<file path="config.mk">
export PLATFORM = asap7
export DESIGN_NAME = ch_trigger_gen_multi
export DESIGN_NICKNAME = d
export VERILOG_FILES = /design/src/rtl/types_pkg.sv /design/src/rtl/ch_trigger_gen_multi.sv
export SDC_FILE = /design/constraint.sdc
export NUM_CORES = 1
export LEC_CHECK = 0
export BUFFER_PORTS_ARGS = -buffer_cell BUFx2_ASAP7_75t_R
export CORE_MARGIN = 1
export CORE_UTILIZATION = 54
export CORNER = BC
export DETAILED_ROUTE_END_ITERATION = 8
export GPL_TIMING_DRIVEN = 0
export PLACE_DENSITY = 0.86
export SLEW_MARGIN = 20
export SYNTH_ARGS = -nofsm -noshare
export SYNTH_HDL_FRONTEND = slang
export SYNTH_SLANG_ARGS = --single-unit
</file>
<file path="constraint.sdc">
# times in ps, capacitances in fF
create_clock -name FCLK -period 610 [get_ports FCLK]
set_input_delay 30.5 -clock FCLK [delete_from_list [all_inputs] [get_ports FCLK]]
set_output_delay 30.5 -clock FCLK [all_outputs]
set_load 2 [all_outputs]
</file>
<file path="src/rtl/types_pkg.sv">
`default_nettype none
// ============================================================================
//  Module      : types_pkg
//  Description : Shared type definitions. state_t is the global acquisition
//                state broadcast to the channel logic.
//  Revision    : 1.0  initial release
// ============================================================================
package types_pkg;

  typedef enum logic [2:0] {
    STATE_STOPPED = 3'd0,
    STATE_INIT    = 3'd1,
    STATE_IDLE    = 3'd2,
    STATE_RUNNING = 3'd3,
    STATE_READOUT = 3'd4
  } state_t;

endpackage
`default_nettype wire

</file>
<file path="src/rtl/ch_trigger_gen_multi.sv">
`default_nettype none
// ============================================================================
//  Module      : ch_trigger_gen_multi
//  Description : Multi-channel trigger generator. Synchronises NUM_CH
//                discriminator inputs, applies per-channel polarity/enable,
//                blanks for HOLDOFF_CYCLES after INST_START, combines the
//                channels (OR / AND / MAJORITY / INDEPENDENT), gates on the
//                global state and counts accepted trigger_any rising edges.
//  Build option: define TRIG_DEADTIME_EN to add a per-channel retrigger mask
//                of DEADTIME cycles after each trigger[i] rising edge.
//  Revision    : 1.0  initial release
//
//  Ports
//    FCLK                    sampling clock, all logic on posedge
//    INST_START              synchronous active-high reset, restarts blanking
//    DISCRIMINATOR_OUTPUT    [NUM_CH] raw asynchronous discriminator outputs
//    DISCRIMINATOR_POLARITY  [NUM_CH] 1 = channel is active-low
//    CH_ENABLE               [NUM_CH] per-channel enable
//    TRIG_MODE               [2] 00 OR, 01 AND, 10 MAJORITY, 11 INDEPENDENT
//    MAJ_THRESH              [$clog2(NUM_CH+1)] majority threshold
//    HOLDOFF_CYCLES          [HOLDOFF_W] blanking length after INST_START
//    current_state           global acquisition state (types_pkg::state_t)
//    trigger                 [NUM_CH] registered per-channel trigger
//    trigger_any             registered OR of trigger
//    armed                   1 once blanking has completed
//    trig_count              [CNT_W] saturating count of trigger_any rises
// ============================================================================
module ch_trigger_gen_multi
  import types_pkg::*;
#(
  parameter int NUM_CH      = 8,
  parameter int SYNC_STAGES = 2,
  parameter int HOLDOFF_W   = 8,
  parameter int CNT_W       = 16,
  parameter int DEADTIME    = 4
) (
  input  logic                         FCLK,
  input  logic                         INST_START,
  input  logic [NUM_CH-1:0]            DISCRIMINATOR_OUTPUT,
  input  logic [NUM_CH-1:0]            DISCRIMINATOR_POLARITY,
  input  logic [NUM_CH-1:0]            CH_ENABLE,
  input  logic [1:0]                   TRIG_MODE,
  input  logic [$clog2(NUM_CH+1)-1:0]  MAJ_THRESH,
  input  logic [HOLDOFF_W-1:0]         HOLDOFF_CYCLES,
  input  state_t                       current_state,
  output logic [NUM_CH-1:0]            trigger,
  output logic                         trigger_any,
  output logic                         armed,
  output logic [CNT_W-1:0]             trig_count
);

  localparam int PC_W = $clog2(NUM_CH+1);

  localparam logic [0:0] ST_BLANK = 1'b0;
  localparam logic [0:0] ST_ARMED = 1'b1;

  localparam logic [1:0] MODE_OR  = 2'b00;
  localparam logic [1:0] MODE_AND = 2'b01;
  localparam logic [1:0] MODE_MAJ = 2'b10;

  logic [NUM_CH-1:0]    r_sync [SYNC_STAGES];
  logic [0:0]           r_state;
  logic [HOLDOFF_W-1:0] r_blank_cnt;
  logic                 r_armed;
  logic [NUM_CH-1:0]    r_trigger;
  logic                 r_trig_any;
  logic [CNT_W-1:0]     r_count;

  logic [NUM_CH-1:0]    w_hit;
  logic [PC_W-1:0]      w_popcnt;
  logic                 w_gate;
  logic [NUM_CH-1:0]    w_fire_raw;
  logic [NUM_CH-1:0]    w_dt_mask;
  logic [NUM_CH-1:0]    w_trig_next;
  logic                 w_any_next;

  // --------------------------------------------------------------------------
  // Input synchroniser chain
  // --------------------------------------------------------------------------
  always_ff @(posedge FCLK) begin
    if (INST_START) begin
      for (int s = 0; s < SYNC_STAGES; s++) r_sync[s] <= '0;
    end else begin
      r_sync[0] <= DISCRIMINATOR_OUTPUT;
      for (int s = 1; s < SYNC_STAGES; s++) r_sync[s] <= r_sync[s-1];
    end
  end

  // --------------------------------------------------------------------------
  // Arm FSM: count blanking cycles, then stay armed until the next INST_START
  // --------------------------------------------------------------------------
  always_ff @(posedge FCLK) begin
    if (INST_START) begin
      r_state     <= ST_BLANK;
      r_blank_cnt <= '0;
      r_armed     <= 1'b0;
    end else begin
      case (r_state)
        ST_BLANK: begin
          // HOLDOFF_CYCLES is compared live, so it may be changed while blanking
          if (r_blank_cnt == HOLDOFF_CYCLES) begin
            r_state <= ST_ARMED;
            r_armed <= 1'b1;
          end else begin
            r_blank_cnt <= r_blank_cnt + 1'b1;
          end
        end
        ST_ARMED: begin
          r_state <= ST_ARMED;
          r_armed <= 1'b1;
        end
        default: begin
          r_state <= ST_BLANK;
          r_armed <= 1'b0;
        end
      endcase
    end
  end

  // --------------------------------------------------------------------------
  // Hit qualification, state gate and combine rule
  // --------------------------------------------------------------------------
  always_comb begin
    w_hit    = (r_sync[SYNC_STAGES-1] ^ DISCRIMINATOR_POLARITY) & CH_ENABLE;
    w_popcnt = '0;
    for (int i = 0; i < NUM_CH; i++) w_popcnt = w_popcnt + PC_W'(w_hit[i]);
  end

  assign w_gate = !(current_state inside {STATE_STOPPED, STATE_INIT, STATE_READOUT});

  always_comb begin
    w_fire_raw = '0;
    case (TRIG_MODE)
      MODE_OR:  w_fire_raw = w_hit;
      MODE_AND: w_fire_raw = ((w_hit == CH_ENABLE) && (CH_ENABLE != '0)) ? w_hit : '0;
      MODE_MAJ: w_fire_raw = ((w_popcnt >= MAJ_THRESH) && (MAJ_THRESH != '0)) ? w_hit : '0;
      default:  w_fire_raw = w_hit;
    endcase
  end

  assign w_trig_next = w_fire_raw & ~w_dt_mask & {NUM_CH{w_gate & r_armed}};
  assign w_any_next  = |w_trig_next;

`ifdef TRIG_DEADTIME_EN
  // --------------------------------------------------------------------------
  // Retrigger mask: load DEADTIME on each trigger[i] rise, block fire[i]
  // while nonzero. A masked channel cannot rise, so load and decrement
  // never collide.
  // --------------------------------------------------------------------------
  localparam int DT_W = (DEADTIME > 0) ? $clog2(DEADTIME+1) : 1;

  logic [DT_W-1:0] r_dt_cnt [NUM_CH];

  always_comb begin
    for (int i = 0; i < NUM_CH; i++) w_dt_mask[i] = (r_dt_cnt[i] != '0);
  end

  always_ff @(posedge FCLK) begin
    if (INST_START) begin
      for (int i = 0; i < NUM_CH; i++) r_dt_cnt[i] <= '0;
    end else begin
      for (int i = 0; i < NUM_CH; i++) begin
        if (w_trig_next[i] && !r_trigger[i])
          r_dt_cnt[i] <= DT_W'(DEADTIME);
        else if (r_dt_cnt[i] != '0)
          r_dt_cnt[i] <= r_dt_cnt[i] - 1'b1;
      end
    end
  end
`else
  assign w_dt_mask = '0;
`endif

  // --------------------------------------------------------------------------
  // Output registers and saturating trigger counter
  // --------------------------------------------------------------------------
  always_ff @(posedge FCLK) begin
    if (INST_START) begin
      r_trigger  <= '0;
      r_trig_any <= 1'b0;
      r_count    <= '0;
    end else begin
      r_trigger  <= w_trig_next;
      r_trig_any <= w_any_next;
      // Count on the same edge that trigger_any rises
      if (w_any_next && !r_trig_any && (r_count != {CNT_W{1'b1}}))
        r_count <= r_count + 1'b1;
    end
  end

  assign trigger     = r_trigger;
  assign trigger_any = r_trig_any;
  assign armed       = r_armed;
  assign trig_count  = r_count;

endmodule
`default_nettype wire

</file>
==> reports/results.ini, run 1 <==
[synthesis]
synth_nets=324
netlist_area_sq_um=36.8
ys_types=33
yosysSeqAreaShare=0.404
yosys_most_used_dff=DFFHQNx1
synthArstFlopShare=0
ys_warn_count=1
synth_cells=277
ys_ff_latch=51
synth.avg_cell_area_sq_um=0.133

[timing]
slew_viol_final=0
fin_tns_setup_ps=0
tightest_slew_ps=95.1
fin_skew_ps=3.65
setup-violations-final=0
hold_viol=0
finalCritPeriodShare=0.875
relSlewSlack=0.703
min_period_ps=534
fmax_ghz=1.87
rsz0062_at_grt=false

[flow_run]
drv_cap=0

[final_layout]
layout-drive-gt1-share=0.450
final_cells=418
final_core_util=0.675
design_area_sq_um=44.9
areaGrowthSynthToFinish_pct=21.8
diodes=0
nNetsFinal=406

[pwr]
power_uw=251
vdd_drop_max_mv=2.04
p_per_area_nw_per_um2=5590
leakage_nw=28.9

[floorplan]
die_height_um=10.3
die_w_um=10.3
row_count=30
coreArea_sq_um=66.5
dieArea_sq_um=105
pin_count=69
initial_core_util=0.554

[critical_path]
cp.arrival_ps=564
required_ps=641
crit_path_start_kind=register
worst-setup-path-type=register to register
worstSetupEndpointType=register
cp_max_fo=10
r2r_slack_ps=76
endpoint=trig_count[15]
setup.worst_path.start=r_sync[0][8]
r2r-end=trig_count[15]
r2r-start=r_sync[0][8]
ff2ff_path_depth=17

[clock_network]
cts.htree.levels=2
clockBufferDepth=2
clock-root-buffer=BUFx2
numCtsBuffers=5
cts.sinks=51
clk_pin_slew_ps=32
cts_resized=0
cts_hold_buf=8
cts_setup_buffers=0
cts_tree=done
clk_latency_ps=41

[routing]
routedWlPerCell_um=1.48
ant_nets=0
vias=2538
drt_iter0_drc=61
wl_m2_um=236
m4_length_um=47
finalWirelength_um=619
vias_per_cell=6.07
dr_wl_m3_um=305
drt_first_pass_iters=3
drc=0

[global_routing]
grt_pass1_vias=2447
grt_pass1_wl_um=1060
grt_use_total=0.0750
grt_max_degree=15
overflow=0

[run_status]
status=finished, final reports clean

[placed_design]
hpwlAfterDp_um=513
place.port_buffers=67
placedCellCount=404
place_congestion=0.540
placed_area_sq_um=43.5

[min_path]
hold_start=INST_START
hold_class=primary input to register

## per-layer routing
layer	part of all wire	GRT usage
M3	0.49	0.151
M7	0	0
M6	0	0
M4	0.076	0.0247
M5	0.047	0.0296
M2	0.38	0.160
## layout by cell type, fill, tap and decap left out, types with 6 or more instances in the layout
master / Yosys / layout
AND2x2: 21 / 21
AND3x1: 19 / 19
AO21x1: 7 / 7
BUFx2: 6 / 86
DFFHQNx1: 51 / 51
INVx1: 46 / 46
NAND2x1: 8 / 8
NOR2x1: 15 / 15
OA211x2: 8 / 8
OAI21x1: 7 / 7
OR2x2: 7 / 7
OR3x1: 7 / 7
OR4x1: 14 / 14
XNOR2x2: 19 / 19
XOR2x2: 6 / 6
## synthesized netlist by cell type (2+ instances only)
library cell,count,share of area
OA211x2,8,0.025
OR3x2,2,0.0055
XOR2x2,6,0.026
OR3x1,7,0.017
OAI21x1,7,0.022
OR4x1,14,0.039
AND2x2,21,0.050
NOR2x1,15,0.036
AND3x1,19,0.045
OA21x2,5,0.014
FAx1,4,0.022
BUFx6f,2,0.0079
AO21x1,7,0.017
AOI21x1,3,0.0095
INVx1,46,0.055
BUFx2,6,0.012
NAND2x1,8,0.019
AOI211x1,4,0.019
AND4x1,5,0.014
OR2x2,7,0.017
XNOR2x2,19,0.083
DFFHQNx1,51,0.40
## metrics by stage
stage,worst slack [ps],hold WS (ps)
after global routing,53.5,2.73
final,76.2,4.85
after detailed placement,72.4,30.3
after global placement,80.4,30.3
after floorplan,116,29.9
after CTS,74.7,3.22
## sequential cells by signal, summed over array words and instances, names as in the netlist
name and count:
armed 1, trig_count 16, trigger_any 1, r_state 1
r_blank_cnt 8, r_sync 16, trigger 8
## critical path, stage by stage (launching register included)
cell,delay (ps)
DFFHQNx1,41
XOR2x2,27
NOR2x1,15
FAx1,44
INVx1,13
FAx1,36
INVx1,14
FAx1,76
INVx1,26
AND3x1,30
FAx1,34
OR4x1,26
AO221x1,22
AOI211x1,30
BUFx2,32
NAND2x1,8
OR5x1,35
AOI21x1,10
## how the worst min path moves through the flow
stage	endpoint	depth (start not counted)
floorplan	r_sync[0][12]	1
global placement	r_sync[0][12]	1
detailed placement	r_sync[0][12]	1
CTS	trig_count[7]	2
global route	trig_count[9]	2
finish	trig_count[9]	2
## layout make-up
class / count / area (sq um)
inverters: 46 / 2.01
fillers: 335 / 21.6
flip-flops and latches: 51 / 14.9
plain buffers: 8 / 0.729
well taps: 60 / 1.75
multi-input cells: 172 / 19.2
repair buffers: 75 / 5.47
clock buffers: 6 / 0.802
## where the power goes
part           switching, mW  total, mW  internal, mW
registers            0.00185      0.130         0.128
logic                 0.0239     0.0500        0.0261
clock network         0.0379     0.0710        0.0331
## logic make-up after synthesis
| family | after synthesis | synth area share |
|---|---|---|
| flip-flops | 51 | 0.404 |
| XOR/XNOR | 25 | 0.109 |
| buffers and inverters | 54 | 0.0744 |
| AND/OR/NAND/NOR | 104 | 0.262 |
| AO/OA/AOI/OAI | 39 | 0.129 |
| adder cells (fa/ha/maj) | 4 | 0.0222 |
(Power assumes the default switching activity.)
==> run 2, diff against run 1 <==
==> constraint.sdc (replaced) <==
# times in ps, capacitances in fF
create_clock -name FCLK -period 610 [get_ports FCLK]
set_input_delay 183 -clock FCLK [delete_from_list [all_inputs] [get_ports FCLK]]
set_output_delay 183 -clock FCLK [all_outputs]
set_load 2 [all_outputs]
==> run 2 against run 1 <==
Clock power shrank 26%. Sequential power is essentially flat. Cell count fell by 1.2%. Hold slack improved by 24 ps. Core utilization down 0.50 points. Fmax shrank 7.7%. Design area shrank 0.75%. Clock-buffer cell count stayed put. Critical path depth rose by 2. Critical endpoint is now trig_count[3]. Largest cell class unchanged. Highest routed layer unchanged.
==> reports/results.ini, run 2 (synthesis gave the netlist of run 1 again) <==
[run_status]
status=finished, final reports clean

[routing]
vias=2487
vias_per_cell=6.02
finalWirelength_um=607
drt_first_pass_iters=3
routedWlPerCell_um=1.47
drc=0
drt_iter0_drc=44
ant_nets=0

[final_layout]
nNetsFinal=400
final_core_util=0.670
final_common_cell=BUFx2
mostFrequentLayoutCells=BUFx2, DFFHQNx1, INVx1
diodes=0
areaGrowthSynthToFinish_pct=20.9
layout-drive-gt1-share=0.448
fillers=355

[timing]
fin_skew_ps=4.44
fmax_ghz=1.73
hold_viol=0
setup-violations-final=0
relSlewSlack=0.842
rsz0062_at_grt=false
tightest_slew_ps=50.4
finalCritPeriodShare=0.948
min_period_ps=579
worst_hold_slack_ps=29.1
slew_viol_final=0

[floorplan]
initial_core_util=0.554
dieArea_sq_um=105
die_w_um=10.3
row_count=30
die_height_um=10.3
pin_count=69
coreArea_sq_um=66.5

[clock_network]
clk_pin_slew_ps=29
cts.htree.levels=2
cts.sinks=51
clockBufferDepth=2
clock-root-buffer=BUFx2
cts_tree=done
numCtsBuffers=5
clk_latency_ps=42
cts_resized=0

[global_routing]
grt_pass1_vias=2454
overflow=0
grt_pass1_wl_um=1050
grt_max_degree=15
grt_use_total=0.0746

[min_path]
hold_start=r_sync[0][4]
min_delay_path_depth=1
min_to=r_sync[0][12]
hold_class=register to register

[pwr]
vdd_drop_max_mv=1.36
p_per_area_nw_per_um2=5260
leakage_nw=28.8

[critical_path]
crit_path_start_kind=primary input
r2r-start=r_sync[0][11]
ff2ff_path_depth=18
worst-setup-path-type=primary input to register
cp.arrival_ps=611
worstSetupEndpointType=register
r2r_slack_ps=143
r2r-end=trig_count[3]
required_ps=643
cp_max_fo=10

[placed_design]
place.port_buffers=67
hpwlAfterDp_um=508
place_congestion=0.539

[flow_run]
drv_cap=0

[run 2: metal layers]
layer | track usage | wire (um) | vias up | share of wire
M1 | - | - | 1053 | -
M2 | 0.157 | 225 | 1240 | 0.37
M3 | 0.149 | 299 | 145 | 0.49
M4 | 0.0262 | 46 | 49 | 0.076
M5 | 0.0319 | 34 | 0 | 0.056
M6 | 0 | 0 | 0 | 0
M7 | 0 | 0 | - | 0
[run 2: metrics by stage]
stage | power, mW | instances | setup TNS [ps] | worst slack (ps) | area (sq um)
global placement | 0.184 | 404 | -998 | -57.5 | 43.8
floorplan | 0.174 | 277 | -172 | -22.6 | 37.1
detailed placement | 0.185 | 404 | -1164 | -63.7 | 43.8
CTS | 0.235 | 412 | 0 | 19.3 | 44.4
global route | 0.240 | 413 | 0 | 13.9 | 44.5
finish | 0.234 | 413 | 0 | 31.4 | 44.5
[run 2: final cells by class]
class	count	area [sq um]	share of cell area
multi-input combinational	172	19.5	0.438
tap	60	1.75	0.0393
clock buffer	6	0.437	0.00982
sequential	51	14.9	0.334
timing repair buffer	69	5.12	0.115
buffer	8	0.744	0.0167
clock inverter	1	0.0729	0.00164
inverter	46	2.01	0.0452
[run 2: critical path: stages]
cell and delay, ps:
BUFx2 11, XNOR2x2 26, AND2x4 16, FAx1 40, INVx1 14, FAx1 37
INVx1 12, FAx1 50, INVx1 20, AND3x4 25, FAx1 31, OR4x1 26
AO221x1 22, AOI211x1 18, BUFx6f 18, NAND2x2 11, BUFx6f 19, OAI21x1 8
OA211x2 20
[run 2: repair_timing]
| action | in CTS | in global routing |
|---|---|---|
| hold buffers | 0 | 0 |
| setup endpoints to repair | 12 | 1 |
| setup buffers | 1 | 1 |
| pin swaps | 1 | 1 |
[run 2: worst max-delay path by stage]
stage,cells after the start,to,from,slack (ps)
after floorplan,18,trig_count[15],DISCRIMINATOR_POLARITY[3],-23
after global placement,19,trig_count[3],DISCRIMINATOR_POLARITY[3],-58
after detailed placement,19,trig_count[3],DISCRIMINATOR_POLARITY[3],-64
after CTS,18,trig_count[15],DISCRIMINATOR_POLARITY[3],19
after global routing,19,trig_count[3],DISCRIMINATOR_POLARITY[3],14
final,19,trig_count[3],DISCRIMINATOR_POLARITY[3],31
[run 2: power by group]
group / switching, mW / total [mW] / internal [mW] / leakage, nW
Clock: 0.0383 / 0.0526 / 0.0142 / 0.310
Combinational: 0.0246 / 0.0520 / 0.0274 / 20.2
Sequential: 0.00182 / 0.130 / 0.128 / 8.34
Total: 0.0647 / 0.234 / 0.169 / 28.8
==> run 3, diff against run 2 <==
--- a/config.mk
+++ b/config.mk
@@ -11,7 +11,7 @@
 export CORNER = BC
 export DETAILED_ROUTE_END_ITERATION = 8
 export GPL_TIMING_DRIVEN = 0
-export PLACE_DENSITY = 0.86
+export PLACE_DENSITY = 0.83
 export SLEW_MARGIN = 20
 export SYNTH_ARGS = -nofsm -noshare
 export SYNTH_HDL_FRONTEND = slang
==> run 3 against run 2 <==
Clock power increased by 15%. Cell count grew 0.24%. Core utilization is 0.24 points higher. Hold slack improved by 4.0 ps. Critical path type unchanged. Largest power group unchanged.
==> reports/results.ini, run 3 (synthesis gave the netlist of run 1 again) <==
[global_routing]
overflow=0
grt_pass1_wl_um=1050
grt_pass1_vias=2436
grt_max_degree=17
grt_use_total=0.0756

[floorplan]
row_count=30
pin_count=69
coreArea_sq_um=66.5
dieArea_sq_um=105
die_w_um=10.3
initial_core_util=0.554
die_height_um=10.3

[timing]
fin_tns_setup_ps=0
fin_skew_ps=5.02
rsz0062_at_grt=false
setup_ws_ps=25.9
slew_viol_final=0
tightest_slew_ps=52.2
relSlewSlack=0.837
min_period_ps=584
fmax_ghz=1.71
hold_viol=0
setup-violations-final=0
finalCritPeriodShare=0.958

[routing]
finalWirelength_um=631
routedWlPerCell_um=1.52
vias_per_cell=6.00
ant_nets=0
vias=2485
drc=0
drt_iter0_drc=64
drt_first_pass_iters=4

[final_layout]
diodes=0
layout-drive-gt1-share=0.449
mostFrequentLayoutCells=BUFx2, DFFHQNx1, INVx1
areaGrowthSynthToFinish_pct=21.3
fillers=367
final_common_cell=BUFx2
nNetsFinal=400

[placed_design]
hpwlAfterDp_um=524
place.port_buffers=67
dp_slack_ps=-66.8
place_congestion=0.538

[clock_network]
clk_pin_slew_ps=34
cts_tree=done
numCtsBuffers=5
clock-root-buffer=BUFx2
cts_resized=0
clockBufferDepth=2
cts.sinks=51
clk_latency_ps=43
cts.htree.levels=2

[critical_path]
cp.arrival_ps=624
cp_max_fo=10
cpPeakStageDelay_ps=51
endpoint=trig_count[4]
cpLargestDelayFamily=adder cells
cp_slowest_cell=FAx1
r2r-start=r_sync[0][11]
cp_cell_sequence=BUFx2 > XNOR2x2 > AND2x4 > FAx1 > INVx1 > FAx1 > INVx1 > FAx1 > INVx1 > AND3x4 > FAx1 > XNOR2x2 > OA21x2 > OA211x2 > AOI211x1 > BUFx6f > NAND2x2 > BUFx6f > OAI21x1 > OA211x2
worstSetupEndpointType=register
cpMostUsedCell=FAx1
setup.worst_path.start=DISCRIMINATOR_POLARITY[3]
cp_num_buf_inv=6
cp.depth=20
required_ps=650
r2r-end=trig_count[4]
r2r_slack_ps=134
crit_path_start_kind=primary input
worst-setup-path-type=primary input to register
ff2ff_path_depth=19

[min_path]
hold_class=register to register

[pwr]
p_per_area_nw_per_um2=5420
leakage_nw=29.0
vdd_drop_max_mv=1.76

[run_status]
status=finished, final reports clean

[flow_run]
drv_cap=0

[run 3: changes by cell type in the layout (fill, tap and decap cells not counted)]
| cell | delta |
|---|---|
| BUFx2 | -1 |
| BUFx4f | +1 |
| INVx6 | +1 |
[run 3: routing by layer]
metal | vias to the layer above | GRT usage | routed length [um]
M5 | 0 | 0.0323 | 36
M2 | 1263 | 0.160 | 245
M6 | 0 | 0 | 0
M1 | 1054 | - | -
M3 | 122 | 0.154 | 311
M7 | - | 0 | 0
M4 | 46 | 0.0225 | 37
[run 3: final cells by class]
type	count	area, sq um	area share
multi-input cells	172	19.5	0.437
flip-flops and latches	51	14.9	0.333
repair buffers	69	5.12	0.115
inverters	46	2.01	0.0450
well taps	60	1.75	0.0392
plain buffers	8	0.744	0.0166
clock buffers	6	0.481	0.0108
clock inverters	2	0.190	0.00424
[run 3: power breakdown]
part	internal, mW	switching [mW]	total (mW)
logic	0.0274	0.0248	0.0523
clock network	0.0179	0.0424	0.0603
registers	0.128	0.00184	0.130
[run 3: how the worst min path moves through the flow]
stage                 startpoint       endpoint  slack [ps]  depth (start not counted)
floorplan           r_sync[0][4]  r_sync[0][12]          30                          1
global placement    r_sync[0][4]  r_sync[0][12]          31                          1
detailed placement  r_sync[0][4]  r_sync[0][12]          31                          1
CTS                 r_sync[0][4]  r_sync[0][12]          33                          1
global route        r_sync[0][4]  r_sync[0][12]          34                          1
finish              r_sync[0][6]  r_sync[0][14]          33                          1
[run 3: worst reg2reg max path: cells and delay by family, from the launching register on]
family,cells,stage delay (ps)
compound gates,5,89
fa+ha+maj,4,147
xor+xnor,2,53
buf+inv,5,87
flops,1,43
simple gates,3,57
[run 3: what timing repair did]
action / in CTS / in global routing
hold endpoints to repair: 0 / 0
endpoints found under the setup margin: 14 / 1
hold buffers: 0 / 0
setup buffers: 1 / 1
pin swaps: 1 / 1
[run 3: per-stage QoR]
stage,utilization,std cells,total power [mW],hold WS [ps],area [sq um]
final,0.672,414,0.242,33.2,44.7
after global routing,0.672,414,0.249,34.3,44.7
after CTS,0.670,413,0.243,32.7,44.5
after detailed placement,0.659,404,0.185,31.1,43.8
after global placement,0.659,404,0.184,30.6,43.8
after floorplan,-,277,0.174,29.9,37.1
